`src/rtl/uart_tx_arbiter.sv`:
```
// uart_tx_arbiter: round-robin share of one UART TX engine among NUM_REQ
// requesters, with a post-frame idle gap and a tx_done watchdog.
//
// Ports:
//   clk, reset       : clock, async active-high reset
//   req, req_data    : per-requester level request and byte (8 bits each)
//   baud_set_in      : baud code captured at grant
//   grant, done      : one-hot grant for SEND, one-cycle completion pulse
//   timeout_err      : one-cycle pulse on watchdog abort
//   busy             : high in SEND and GAP
//   tx_data, tx_send_en, tx_baud_set, tx_done : TX engine interface

module uart_tx_arbiter #(
  parameter int NUM_REQ        = 4,
  parameter int GAP_CYCLES     = 4,
  parameter int TIMEOUT_CYCLES = 100000
) (
  input  logic                 clk,
  input  logic                 reset,
  input  logic [NUM_REQ-1:0]   req,
  input  logic [8*NUM_REQ-1:0] req_data,
  input  logic [3:0]           baud_set_in,
  output logic [NUM_REQ-1:0]   grant,
  output logic [NUM_REQ-1:0]   done,
  output logic                 timeout_err,
  output logic                 busy,
  output logic [7:0]           tx_data,
  output logic                 tx_send_en,
  output logic [3:0]           tx_baud_set,
  input  logic                 tx_done
);

  localparam int IW = (NUM_REQ > 1) ? $clog2(NUM_REQ) : 1;
  localparam int WW = $clog2(TIMEOUT_CYCLES);
  localparam int GW = $clog2(GAP_CYCLES);

  localparam logic [WW-1:0] WD_TC  = WW'(TIMEOUT_CYCLES - 1);
  localparam logic [GW-1:0] GAP_TC = GW'(GAP_CYCLES - 1);
  localparam logic [IW-1:0] LAST0  = IW'(NUM_REQ - 1);

  typedef enum logic [1:0] {
    IDLE,
    SEND,
    GAP
  } state_t;

  state_t state_q, state_d;

  logic [IW-1:0]      last_q, last_d;
  logic [IW-1:0]      pick;
  logic [7:0]         pick_data;
  logic [WW-1:0]      wd_q, wd_d;
  logic [GW-1:0]      gap_q, gap_d;
  logic [NUM_REQ-1:0] grant_d, done_d;
  logic               terr_d, busy_d, en_d;
  logic [7:0]         data_d;
  logic [3:0]         baud_d;

  function automatic logic [IW-1:0] rr_idx(
    input logic [IW-1:0] base,
    input int            k
  );
    int j;
    j = int'(base) + k;
    if (j >= NUM_REQ) j = j - NUM_REQ;
    return IW'(j);
  endfunction

  // Scan farthest-first so the nearest set bit after last_q wins.
  always_comb begin
    pick      = last_q;
    pick_data = '0;
    for (int i = NUM_REQ; i >= 1; i--) begin
      if (req[rr_idx(last_q, i)]) pick = rr_idx(last_q, i);
    end
    for (int i = 0; i < NUM_REQ; i++) begin
      if (pick == IW'(i)) pick_data = req_data[8*i +: 8];
    end
  end

  always_comb begin
    state_d = state_q;
    last_d  = last_q;
    wd_d    = wd_q;
    gap_d   = gap_q;
    grant_d = grant;
    done_d  = '0;
    terr_d  = 1'b0;
    en_d    = tx_send_en;
    data_d  = tx_data;
    baud_d  = tx_baud_set;
    unique case (state_q)
      IDLE: begin
        if (|req) begin
          state_d = SEND;
          grant_d = NUM_REQ'(1) << pick;
          en_d    = 1'b1;
          data_d  = pick_data;
          baud_d  = baud_set_in;
          last_d  = pick;
          wd_d    = '0;
        end
      end
      SEND: begin
        if (tx_done) begin
          state_d = GAP;
          grant_d = '0;
          en_d    = 1'b0;
          done_d  = grant;
          gap_d   = '0;
        end else if (wd_q == WD_TC) begin
          state_d = GAP;
          grant_d = '0;
          en_d    = 1'b0;
          terr_d  = 1'b1;
          gap_d   = '0;
        end else if (wd_q != '1) begin
          wd_d = wd_q + WW'(1);
        end
      end
      GAP: begin
        if (gap_q == GAP_TC) state_d = IDLE;
        else gap_d = gap_q + GW'(1);
      end
      default: state_d = IDLE;
    endcase
    busy_d = (state_d != IDLE);
  end

  always_ff @(posedge clk or posedge reset) begin
    if (reset) begin
      state_q     <= IDLE;
      last_q      <= LAST0;
      wd_q        <= '0;
      gap_q       <= '0;
      grant       <= '0;
      done        <= '0;
      timeout_err <= 1'b0;
      busy        <= 1'b0;
      tx_data     <= 8'h00;
      tx_send_en  <= 1'b0;
      tx_baud_set <= 4'd0;
    end else begin
      state_q     <= state_d;
      last_q      <= last_d;
      wd_q        <= wd_d;
      gap_q       <= gap_d;
      grant       <= grant_d;
      done        <= done_d;
      timeout_err <= terr_d;
      busy        <= busy_d;
      tx_data     <= data_d;
      tx_send_en  <= en_d;
      tx_baud_set <= baud_d;
    end
  end

endmodule

```
`config.mk`:
```
export PLATFORM = asap7
export DESIGN_NAME = uart_tx_arbiter
export DESIGN_NICKNAME = d
export VERILOG_FILES = /design/src/rtl/uart_tx_arbiter.sv
export SDC_FILE = /design/constraint.sdc
export NUM_CORES = 1
export LEC_CHECK = 0
export BUFFER_PORTS_ARGS = -buffer_cell BUFx2_ASAP7_75t_R
export CAP_MARGIN = 20
export CORE_ASPECT_RATIO = 1.75
export CORE_UTILIZATION = 50
export CORNER = TC
export DETAILED_ROUTE_END_ITERATION = 6
export GPL_TIMING_DRIVEN = 0
export HOLD_SLACK_MARGIN = 15.0
export PLACE_DENSITY = 0.75
export SYNTH_ARGS = -nofsm -noshare
export SYNTH_HDL_FRONTEND = slang
export SYNTH_SLANG_ARGS = --single-unit
```
`constraint.sdc`:
```
# times in ps, capacitances in fF
create_clock -name clk -period 680 [get_ports clk]
set_input_delay 68 -clock clk [delete_from_list [all_inputs] [get_ports clk]]
set_output_delay 68 -clock clk [all_outputs]
set_load 2 [all_outputs]
```
==> metrics.txt, run 1 <==
outcome=complete, no violations; Final Setup Violations=0; Die Area=118 um2; Clock Skew=3.33 ps; Worst Hold Slack=~32 ps; Final Hold Fails=0; max-cap violations=0; maximum clock rate=2980 MHz; antenna-violating nets left=0; port bufs=65; share of layout cells above drive strength 1=0.305; Synth Warn #=1; Mapped Cells=288; Inst Count DP=483; Ports=66; reg2reg end=wd_q[9]; fin. max-slew vios=0; Setup Slack @ Placement=351 ps; type of origin of the critical path=flop; drt pass-1 iters=3; post-route non-filler standard cell count=491; setup repair after global routing missed its margin=false; Post-synth top flop=DFFASRHQNx1; remaining routing DRC violations=0; area of the mapped netlist=38.9 um2; DRT Wirelength=802 um; largest net degree at the start of global routing=29; CP max stage delay=86 ps; WP data required=721 ps; Setup Fix Bufs, Post-CTS=0; sw frac=0.415; FFs w/ async S/R, synth=1.00; R2R setup slack=between 300 and 400 ps; clock-pin transition on the worst setup and hold timing paths=about 25 ps; CP Capture Type=flop; largest cells by area after synthesis=DFFASRHQNx1, AND3x1, AO21x1; CP max FO=8; synthesized-area fraction occupied by and/or/nand/nor cells=0.232; first-pass GRT wire length=~1300 um; largest family of logic cells by synthesized area=simple AND/OR/NAND/NOR gates; Synth Register Bits=46; Slowest-stage cell, CP=DFFASRHQNx1; hold path cells=2; Die X=8.67 um; setup_tns=0 ps; Final Core Density=0.659; # diodes=0; detailed placement HPWL=653 um; Avg WL per Cell=1.63 um; WHS Endpoint=done[3]; via count=2986; count leader, synth=DFFASRHQNx1; height of the die=13.7 um; DRT iter0 DRCs=37; crit path DAT=376 ps; H-Tree Depth=2; total track usage=0.0880; Hold Startpoint=tx_done; buffers plus inverters on the worst setup path=1; detailed-route vias per instance=6.08; CTS Root Cell=BUFx4; dominant cell type by area after synthesis=DFFASRHQNx1; FF-to-FF path depth=7; crit path cell chain=OR4x1 -> NOR3x1 -> AND4x1 -> AO21x1 -> BUFx3 -> AO21x1 -> AO32x2; XOR/XNOR Fraction of Synth Area=0; Worst slew margin=0.607; P_leak=32.5 nW; Clk pwr share=0.137; Synth top cells by count=DFFASRHQNx1, INVx1, AND3x1, AO21x1; r2r startpoint=wd_q[1]; CTS sink cnt=46; P_sw=0.152 mW; Pint=0.214 mW; sequential fraction of the synthesis area=0.448; Nets=449; fin crit period=336 ps; area growth from synthesis to layout=26.7%; Core ar.=roughly 75 um2; Worst Max-Slew Pin Slew=126 ps; Routability Congestion=between 0.5 and 0.6; period utilization=0.493; initial core utilization=0.521; crit path kind=flop to flop; sequential power share=0.283; Clock Latency Late Sink=57 ps; CP dominant cell by count=AO21x1; clk buf depth=2; Resize count post-CTS=0; Yosys top cell area share=0.448; CTS Hold Bufs=0; adder-cell area share of the yosys netlist=0; Tightest Hold Check Type=primary input to flop; Fillers=452; Power Density=7420 nW/um2; vias in the first global route=between 2000 and 3000; Comb power frac=0.580; CP delay by family, top=simple AND/OR/NAND/NOR gates; final worst slack=344 ps; CTS tree=built; Avg Inst Size Synth=0.135 um2; Compound-Gate Fraction of Synth Area=0.224; total CTS buffers=5; maximum vdd drop=2.63 mV; GRT overflow=0; row cnt=42; Distinct cells, synth=32
kinds of logic (layout without fill, tap and decap cells):
| logic type | count (synthesis) | in the layout |
|---|---|---|
| simple gates | 97 | 97 |
| flops | 46 | 46 |
| other cells | 1 | 46 |
| compound gates | 79 | 79 |
| buf+inv | 65 | 139 |
state kept, by name (all words and copies together) (netlist names):
signal / count
wd_q: 17
tx_data: 8
done: 4
grant: 4
tx_baud_set: 4
gap_q: 2
last_q: 2
state_q: 2
busy: 1
timeout_err: 1
tx_send_en: 1
layer usage:
metal  up-vias  wire [um]  GRT usage
M3         147        446      0.206
M5           0         32     0.0289
M4          32         69     0.0384
M2        1621        253      0.153
M7           -          0          0
M1        1186          -          -
M6           0          0          0
worst reg2reg max path, stage by stage, from the launching register on:
cell	delay, ps
DFFASRHQNx1	86
OR4x1	67
NOR3x1	25
AND4x1	41
AO21x1	20
BUFx3	27
AO21x1	24
AO32x2	30
power groups by stage:
stage               combinational [mW]  sequential (mW)  clock, mW
floorplan                        0.170            0.104          0
global placement                 0.209            0.105          0
detailed placement               0.211            0.105          0
CTS                              0.212            0.103     0.0508
global route                     0.222            0.105     0.0528
finish                           0.212            0.103     0.0502
per-stage QoR:
stage | instance area, um2 | total power [mW]
after detailed placement | 48.3 | 0.316
after global placement | 48.1 | 0.315
after floorplan | 40.9 | 0.274
final | 49.3 | 0.365
after global routing | 49.3 | 0.380
after CTS | 49.3 | 0.366
cell usage in the layout (no fill, tap or decap), types with 2 or more instances in the layout:
| cell type | count |
|---|---|
| INVx1 | 44 |
| BUFx2 | 76 |
| NOR2x1 | 10 |
| AND4x1 | 4 |
| AO221x1 | 8 |
| BUFx6f | 3 |
| AO21x1 | 29 |
| INVx2 | 3 |
| OR5x1 | 3 |
| AOI22x1 | 2 |
| TIEHIx1 | 46 |
| BUFx3 | 5 |
| OAI22x1 | 2 |
| BUFx4 | 5 |
| NOR3x1 | 2 |
| DFFASRHQNx1 | 46 |
| AO32x1 | 3 |
| AND3x1 | 29 |
| OR4x1 | 10 |
| OR3x1 | 14 |
| AOI21x1 | 8 |
| NAND2x1 | 11 |
| AOI221x1 | 2 |
| OA21x2 | 14 |
| OR2x2 | 4 |
| AND2x2 | 8 |
| OAI21x1 | 7 |
worst max-delay path by stage:
stage / start / endpoint / slack, ps / cells after the start
finish: wd_q[1] / wd_q[9] / 344 / 7
CTS: wd_q[1] / wd_q[9] / 347 / 7
floorplan: wd_q[1] / wd_q[2] / 369 / 8
global placement: wd_q[1] / wd_q[9] / 351 / 7
detailed placement: wd_q[1] / wd_q[9] / 351 / 7
global route: wd_q[1] / wd_q[9] / 334 / 7
final cells by class:
| cell class | instances | area (um2) | share of cell area |
|---|---|---|---|
| Tie cell | 46 | 2.01 | 0.0408 |
| Inverter | 47 | 2.10 | 0.0426 |
| Buffer | 18 | 1.60 | 0.0326 |
| Multi-Input combinational cell | 176 | 17.7 | 0.360 |
| Sequential cell | 46 | 17.4 | 0.354 |
| Clock buffer | 8 | 0.962 | 0.0195 |
| Timing Repair Buffer | 66 | 4.97 | 0.101 |
| Tap cell | 84 | 2.45 | 0.0497 |
Power figures use the tool's default switching activity.
==> run 2, diff against run 1 <==
--- a/config.mk
+++ b/config.mk
@@ -5,6 +5,7 @@
 export SDC_FILE = /design/constraint.sdc
 export NUM_CORES = 1
 export LEC_CHECK = 0
+export ABC_AREA = 1
 export BUFFER_PORTS_ARGS = -buffer_cell BUFx2_ASAP7_75t_R
 export CAP_MARGIN = 20
 export CORE_ASPECT_RATIO = 1.75
@@ -13,7 +14,7 @@
 export DETAILED_ROUTE_END_ITERATION = 6
 export GPL_TIMING_DRIVEN = 0
 export HOLD_SLACK_MARGIN = 15.0
-export PLACE_DENSITY = 0.75
+export PLACE_DENSITY = 0.74
 export SYNTH_ARGS = -nofsm -noshare
 export SYNTH_HDL_FRONTEND = slang
 export SYNTH_SLANG_ARGS = --single-unit
==> constraint.sdc (replaced) <==
# times in ps, capacitances in fF
create_clock -name clk -period 316 [get_ports clk]
set_input_delay 31.6 -clock clk [delete_from_list [all_inputs] [get_ports clk]]
set_output_delay 31.6 -clock clk [all_outputs]
set_load 2 [all_outputs]
==> run 2 against run 1 <==
  * Critical path depth rose by 4
  * Final cell count rose by 35%
  * Combinational power rose to 4.5 times the previous value
  * Highest routed layer unchanged
  * Sequential power rose by 130%
  * Non-clock buffer count rose by 75
  * Clock power rose by 130%
  * Largest cell class unchanged
  * Power rose to 3.6 times the previous value
  * Core utilization rose by 5.9 points
  * The flow now finishes with violations (setup timing)
==> metrics.txt, run 2 <==
DRT Wirelength=983 um (+23%); failing checks=setup timing; first-pass GRT wire length=1630 um (+22%); share of layout cells above drive strength 1=0.348 (+0.0432); # diodes=0 (unchanged); Inst Count DP=571 (+18%); Yosys top cell area share=0.376 (-0.0723); Worst Max-Slew Pin Slew=115 ps (-10.7 ps); Nets=614 (+37%); height of the die=14.7 um (+7.9%); via count=3727 (+25%); CTS tree=built; count leader, synth=INVx1; Total Power=1.31 mW (+260%); type of origin of the critical path=flop; total CTS buffers=5 (unchanged); detailed-route vias per instance=5.61 (-7.7%); max-cap violations=0 (unchanged); Die Area=137 um2 (+15%); setup repair after global routing missed its margin=true; CP max FO=9 (+1); DRT iter0 DRCs=35 (-5.4%); most frequent cells in the layout=BUFx2, INVx1, NOR2x1, DFFASRHQNx1, TIEHIx1; Post-synth top flop=DFFASRHQNx1; crit path DAT=379 ps (+3 ps); Power Density=20300 nW/um2 (+170%); Hold Startpoint=baud_set_in[1]; dominant cell type by area after synthesis=DFFASRHQNx1; row cnt=46 (+9.5%); GRT overflow=0 (unchanged); largest net degree at the start of global routing=25 (-14%); FFs w/ async S/R, synth=1.00 (unchanged); Final Setup Violations=9 (+9); Routability Congestion=0.535 (-3.7%); Tightest Hold Check Type=primary input to flop; crit path from=last_q[0]; maximum vdd drop=6.26 mV (+140%); outcome=finished, violations left; commonest non-fill, non-tap cell in the layout=BUFx2; Clock Skew=4.27 ps (+0.939 ps); r2r startpoint=last_q[0]; CTS Root Cell=BUFx4; number of flip-flops in the largest register=17 (unchanged); remaining routing DRC violations=0 (unchanged); area of the mapped netlist=46.4 um2 (+19%); fin. max-slew vios=0 (unchanged); port bufs=65 (unchanged); clock-pin transition on the worst setup and hold timing paths=29 ps (+4 ps); R2R setup slack=-22 ps (-366 ps); CP Capture Type=flop; setup_tns=-164 ps (-164 ps); crit path kind=flop to flop; final worst slack=-21.8 ps (-366 ps); post-route non-filler standard cell count=664 (+35%); Synth Register Bits=46 (unchanged); fin crit period=338 ps (+2.30 ps); maximum clock rate=2960 MHz (-0.68%); Mapped Cells=368 (+28%); WP data required=357 ps (-364 ps); Core ar.=89.9 um2 (+20%); largest cells by area after synthesis=DFFASRHQNx1, NOR2x1, OAI21x1; H-Tree Depth=2 (unchanged); area growth from synthesis to layout=39.2%; Synth Warn #=1 (unchanged); total track usage=0.0928 (+0.00476); detailed placement HPWL=710 um (+8.8%); Clock Latency Late Sink=58 ps (about the same); Avg Inst Size Synth=0.126 um2 (-6.7%); Biggest register=wd_q; P_leak=46.7 nW (+44%); Ports=66 (unchanged); Worst slew margin=0.641 (+0.0334); drt pass-1 iters=3 (unchanged); Top Registers=wd_q (17), tx_data (8); initial core utilization=0.516 (-0.00462); period utilization=1.07 (+0.576); antenna-violating nets left=0 (unchanged); CTS sink cnt=46 (unchanged); Synth top cells by count=INVx1, NOR2x1, DFFASRHQNx1; vias in the first global route=3814 (+31%); Final Hold Fails=0 (unchanged); clk buf depth=2 (unchanged); Avg WL per Cell=1.48 um (-9.4%); sequential fraction of the synthesis area=0.376 (-0.0723); Die X=9.28 um (+7.1%); Distinct cells, synth=30 (-6.3%)
-- run 2: changes by cell type in the layout (fill, tap and decap cells not counted), moves of 22 or more --
cell / previous run / this run
NOR2x1: 10 / 60
BUFx2: 76 / 121
INVx1: 44 / 84
OAI21x1: 7 / 43
AND3x1: 29 / 7
BUFx3: 5 / 27
-- run 2: cells by family (layout without fill, tap and decap cells) --
family	count (synthesis)	after routing	synth area share
flip-flops	46	46	0.376
buffers and inverters	100	259	0.109
AND/OR/NAND/NOR	129	129	0.279
XOR/XNOR	4	4	0.0138
AO/OA/AOI/OAI	88	88	0.220
other	1	46	0.000943
-- run 2: final timing paths --
kind | end | cells after the start
max | tx_data[6] | 11
min | tx_baud_set[1] | 4
min in group asynchronous | tx_baud_set[1] | 4
min reg2reg | grant[0] | 1
max reg2reg | tx_data[6] | 11
max in group asynchronous | last_q[0] | 5
-- run 2: repair_timing --
| action | in CTS | in global routing |
|---|---|---|
| gates cloned | 1 | 0 |
| setup buffers | 23 | 10 |
| pin swaps | 9 | 12 |
| endpoints found under the setup margin | 29 | 28 |
| hold endpoints to repair | 40 | 0 |
| hold buffers | 52 | 0 |
| resized for setup | 5 | 6 |
-- run 2: stage by stage --
| step | worst slack, ps | hold slack, ps | util | cell area, um2 |
|---|---|---|---|---|
| floorplan | -32.8 | 34.6 | - | 48.4 |
| global route | -31.9 | 23.1 | 0.718 | 64.6 |
| global placement | -60.8 | 56.2 | 0.621 | 55.8 |
| finish | -21.8 | 22.7 | 0.718 | 64.6 |
| CTS | -32.6 | 22.9 | 0.706 | 63.5 |
| detailed placement | -64.0 | 56.6 | 0.624 | 56.1 |
-- run 2: metal layers --
metal / routed length [um] / track usage
M2: 294 / 0.153
M4: 71 / 0.0271
M6: 0 / 0
M3: 578 / 0.232
M5: 38 / 0.0316
M7: 0 / 0
-- run 2: final cells by class --
cell class,instances,area (um2)
Buffer,8,0.962
Clock buffer,7,0.919
Clock inverter,1,0.321
Fill cell,462,25.3
Inverter,92,4.17
Multi-Input combinational cell,221,24.0
Sequential cell,46,17.4
Tap cell,92,2.68
Tie cell,46,2.01
Timing Repair Buffer,151,12.1
-- run 2: worst max-delay path, stage by stage, from the launching register on --
cell and delay, ps:
DFFASRHQNx1 69, BUFx12 35, XNOR2x2 37, OAI21x1 22
NAND3x1 26, INVx2 11, AOI21x1 23, OAI21x1 22
BUFx6f 26, NOR2x1 16, NOR3x1 16, AOI21x1 14
-- run 2: power by group --
part,internal [mW],switching [mW]
sequential,0.211,0.0294
clock,0.0576,0.0584
combinational,0.394,0.558
==> run 3, diff against run 2 <==
--- a/config.mk
+++ b/config.mk
@@ -15,6 +15,7 @@
 export GPL_TIMING_DRIVEN = 0
 export HOLD_SLACK_MARGIN = 15.0
 export PLACE_DENSITY = 0.74
+export RECOVER_POWER = 50
 export SYNTH_ARGS = -nofsm -noshare
 export SYNTH_HDL_FRONTEND = slang
 export SYNTH_SLANG_ARGS = --single-unit
==> run 3 against run 2 <==
  * The flow still finishes with violations (setup timing)
  * Setup slack about the same
  * Clock power about the same
  * Largest power group unchanged
  * Critical path type unchanged
  * Highest routed layer unchanged
  * Critical endpoint unchanged
  * Largest cell class unchanged
  * Clock skew increased by 0.20 ps
==> metrics.txt, run 3 (synthesis gave the netlist of run 2 again) <==
outcome=finished, violations left; failing checks=setup timing; Final Core Density=0.716 (-0.00227); fin crit period=338 ps (-0.0284 ps); fin. max-slew vios=0 (unchanged); area growth from synthesis to layout=38.8%; Clock Latency Late Sink=58 ps (about the same); WP data required=357 ps (about the same); Routability Congestion=0.535 (unchanged); crit path DAT=379 ps (about the same); P_leak=46.4 nW (-0.78%); remaining routing DRC violations=0 (unchanged); commonest non-fill, non-tap cell in the layout=BUFx2; CP Capture Type=flop; via count=3739 (+0.32%); Power Density=20300 nW/um2 (+0.23%); CP max FO=9 (unchanged); drt pass-1 iters=3 (unchanged); Pint=0.662 mW (-0.11%); sequential power share=0.184 (about the same); # diodes=0 (unchanged); detailed-route vias per instance=5.63 (+0.32%); port bufs=65 (unchanged); largest net degree at the start of global routing=25 (unchanged); Inst Count DP=571 (unchanged); max-cap violations=0 (unchanged); type of origin of the critical path=flop; row cnt=46 (unchanged); Nets=614 (unchanged); vias in the first global route=3814 (unchanged); CP delay by family, top=compound AO/OA/AOI/OAI gates; maximum clock rate=2960 MHz (about the same); clk buf depth=2 (unchanged); Final Setup Violations=9 (unchanged); Slowest-stage cell, CP=DFFASRHQNx1; setup repair after global routing missed its margin=true; Top Registers=wd_q (17), tx_data (8); Tightest Hold Check Type=primary input to flop; Worst Max-Slew Pin Slew=204 ps (+88.9 ps); DRT iter0 DRCs=44 (+26%); Avg WL per Cell=1.48 um (unchanged); R2R setup slack=-22 ps (about the same); Final Hold Fails=0 (unchanged); CTS sink cnt=46 (unchanged); number of flip-flops in the largest register=17 (unchanged); Core ar.=89.9 um2 (unchanged); antenna-violating nets left=0 (unchanged); CP max stage delay=69 ps (about the same); post-route non-filler standard cell count=664 (unchanged); CTS tree=built; Ports=66 (unchanged); Clk pwr share=0.089 (about the same); sw frac=0.494 (about the same); total CTS buffers=5 (unchanged); Comb power frac=0.727 (about the same); Die X=9.28 um (unchanged); P_sw=0.645 mW (about the same); H-Tree Depth=2 (unchanged); CTS Root Cell=BUFx4; Biggest register=wd_q; crit path kind=flop to flop; Worst Hold Slack=22.6 ps (-0.154 ps); maximum vdd drop=6.26 mV (about the same); crit path cell chain=BUFx12 -> XNOR2x2 -> OAI21x1 -> NAND3x1 -> INVx2 -> AOI21x1 -> OAI21x1 -> BUFx6f -> NOR2x1 -> NOR3x1 -> AOI21x1; first-pass GRT wire length=1630 um (unchanged); final worst slack=-21.8 ps (+0.0284 ps); Clock Skew=4.47 ps (+0.205 ps); initial core utilization=0.516 (unchanged); DRT Wirelength=983 um (unchanged); buffers plus inverters on the worst setup path=3 (unchanged); height of the die=14.7 um (unchanged); GRT overflow=0 (unchanged); clock-pin transition on the worst setup and hold timing paths=29 ps (about the same); total track usage=0.0928 (unchanged); Die Area=137 um2 (unchanged); period utilization=1.07 (about the same); Worst slew margin=0.363 (-0.278); setup_tns=-163 ps (+0.831 ps); share of layout cells above drive strength 1=0.346 (-0.00175); most frequent cells in the layout=BUFx2, INVx1, NOR2x1, DFFASRHQNx1, TIEHIx1; detailed placement HPWL=710 um (unchanged)
run 3: cell count changes in the layout (fill, tap and decap cells not counted):
cell / delta
BUFx12f: -1
INVx2: -1
BUFx2: +1
INVx1: +1
run 3: layout make-up:
type / count / area [um2]
Clock buffer: 7 / 0.919
Buffer: 8 / 0.962
Tie cell: 46 / 2.01
Timing Repair Buffer: 151 / 11.9
Tap cell: 92 / 2.68
Multi-Input combinational cell: 221 / 24.0
Inverter: 92 / 4.16
Sequential cell: 46 / 17.4
Clock inverter: 1 / 0.321
Fill cell: 462 / 25.5
run 3: final timing paths:
| check | cells past startpoint | from | to |
|---|---|---|---|
| worst max-delay path | 11 | last_q[0] | tx_data[6] |
| worst min-delay path | 4 | baud_set_in[1] | tx_baud_set[1] |
| worst max register to register | 11 | last_q[0] | tx_data[6] |
| worst min register to register | 1 | grant[2] | grant[2] |
| max in group asynchronous | 5 | reset | last_q[0] |
| min in group asynchronous | 4 | reset | tx_baud_set[1] |
run 3: power by group through the flow:
| stage | Sequential [mW] | Clock [mW] | Combinational [mW] |
|---|---|---|---|
| finish | 0.240 | 0.116 | 0.951 |
| floorplan | 0.245 | 0 | 0.665 |
| global route | 0.243 | 0.122 | 0.995 |
| detailed placement | 0.249 | 0 | 0.780 |
| CTS | 0.241 | 0.117 | 0.892 |
| global placement | 0.249 | 0 | 0.770 |
run 3: what timing repair did:
item / CTS / global route
gates resized for setup: 5 / 6
pin swaps: 9 / 12
cloned: 1 / 0
setup endpoints to repair: 29 / 28
setup buffers: 23 / 10
hold endpoints to repair: 40 / 0
hold buffers: 52 / 0
run 3: worst register-to-register path: stages, from the launching register on:
cell	delay [ps]
DFFASRHQNx1	69
BUFx12	36
XNOR2x2	38
OAI21x1	22
NAND3x1	26
INVx2	11
AOI21x1	23
OAI21x1	22
BUFx6f	26
NOR2x1	20
NOR3x1	16
AOI21x1	14
run 3: metal layers:
layer  vias to the layer above  global-route usage  part of all wire  routed length [um]
M1                        1496                   -                 -                   -
M7                           -                   0                 0                   0
M2                        2008               0.153              0.30                 293
M4                          41              0.0271             0.072                  71
M6                           0                   0                 0                   0
M3                         194               0.232              0.59                 579
M5                           0              0.0316             0.040                  39
run 3: through the flow:
stage          power [mW]  area [um2]  worst slack, ps
3_5_place_dp         1.03        56.1            -64.0
6_report             1.31        64.4            -21.8
5_1_grt              1.36        64.4            -31.9
4_1_cts              1.25        63.5            -32.6
2_1_floorplan       0.910        48.4            -32.8
3_3_place_gp         1.02        55.8            -60.8
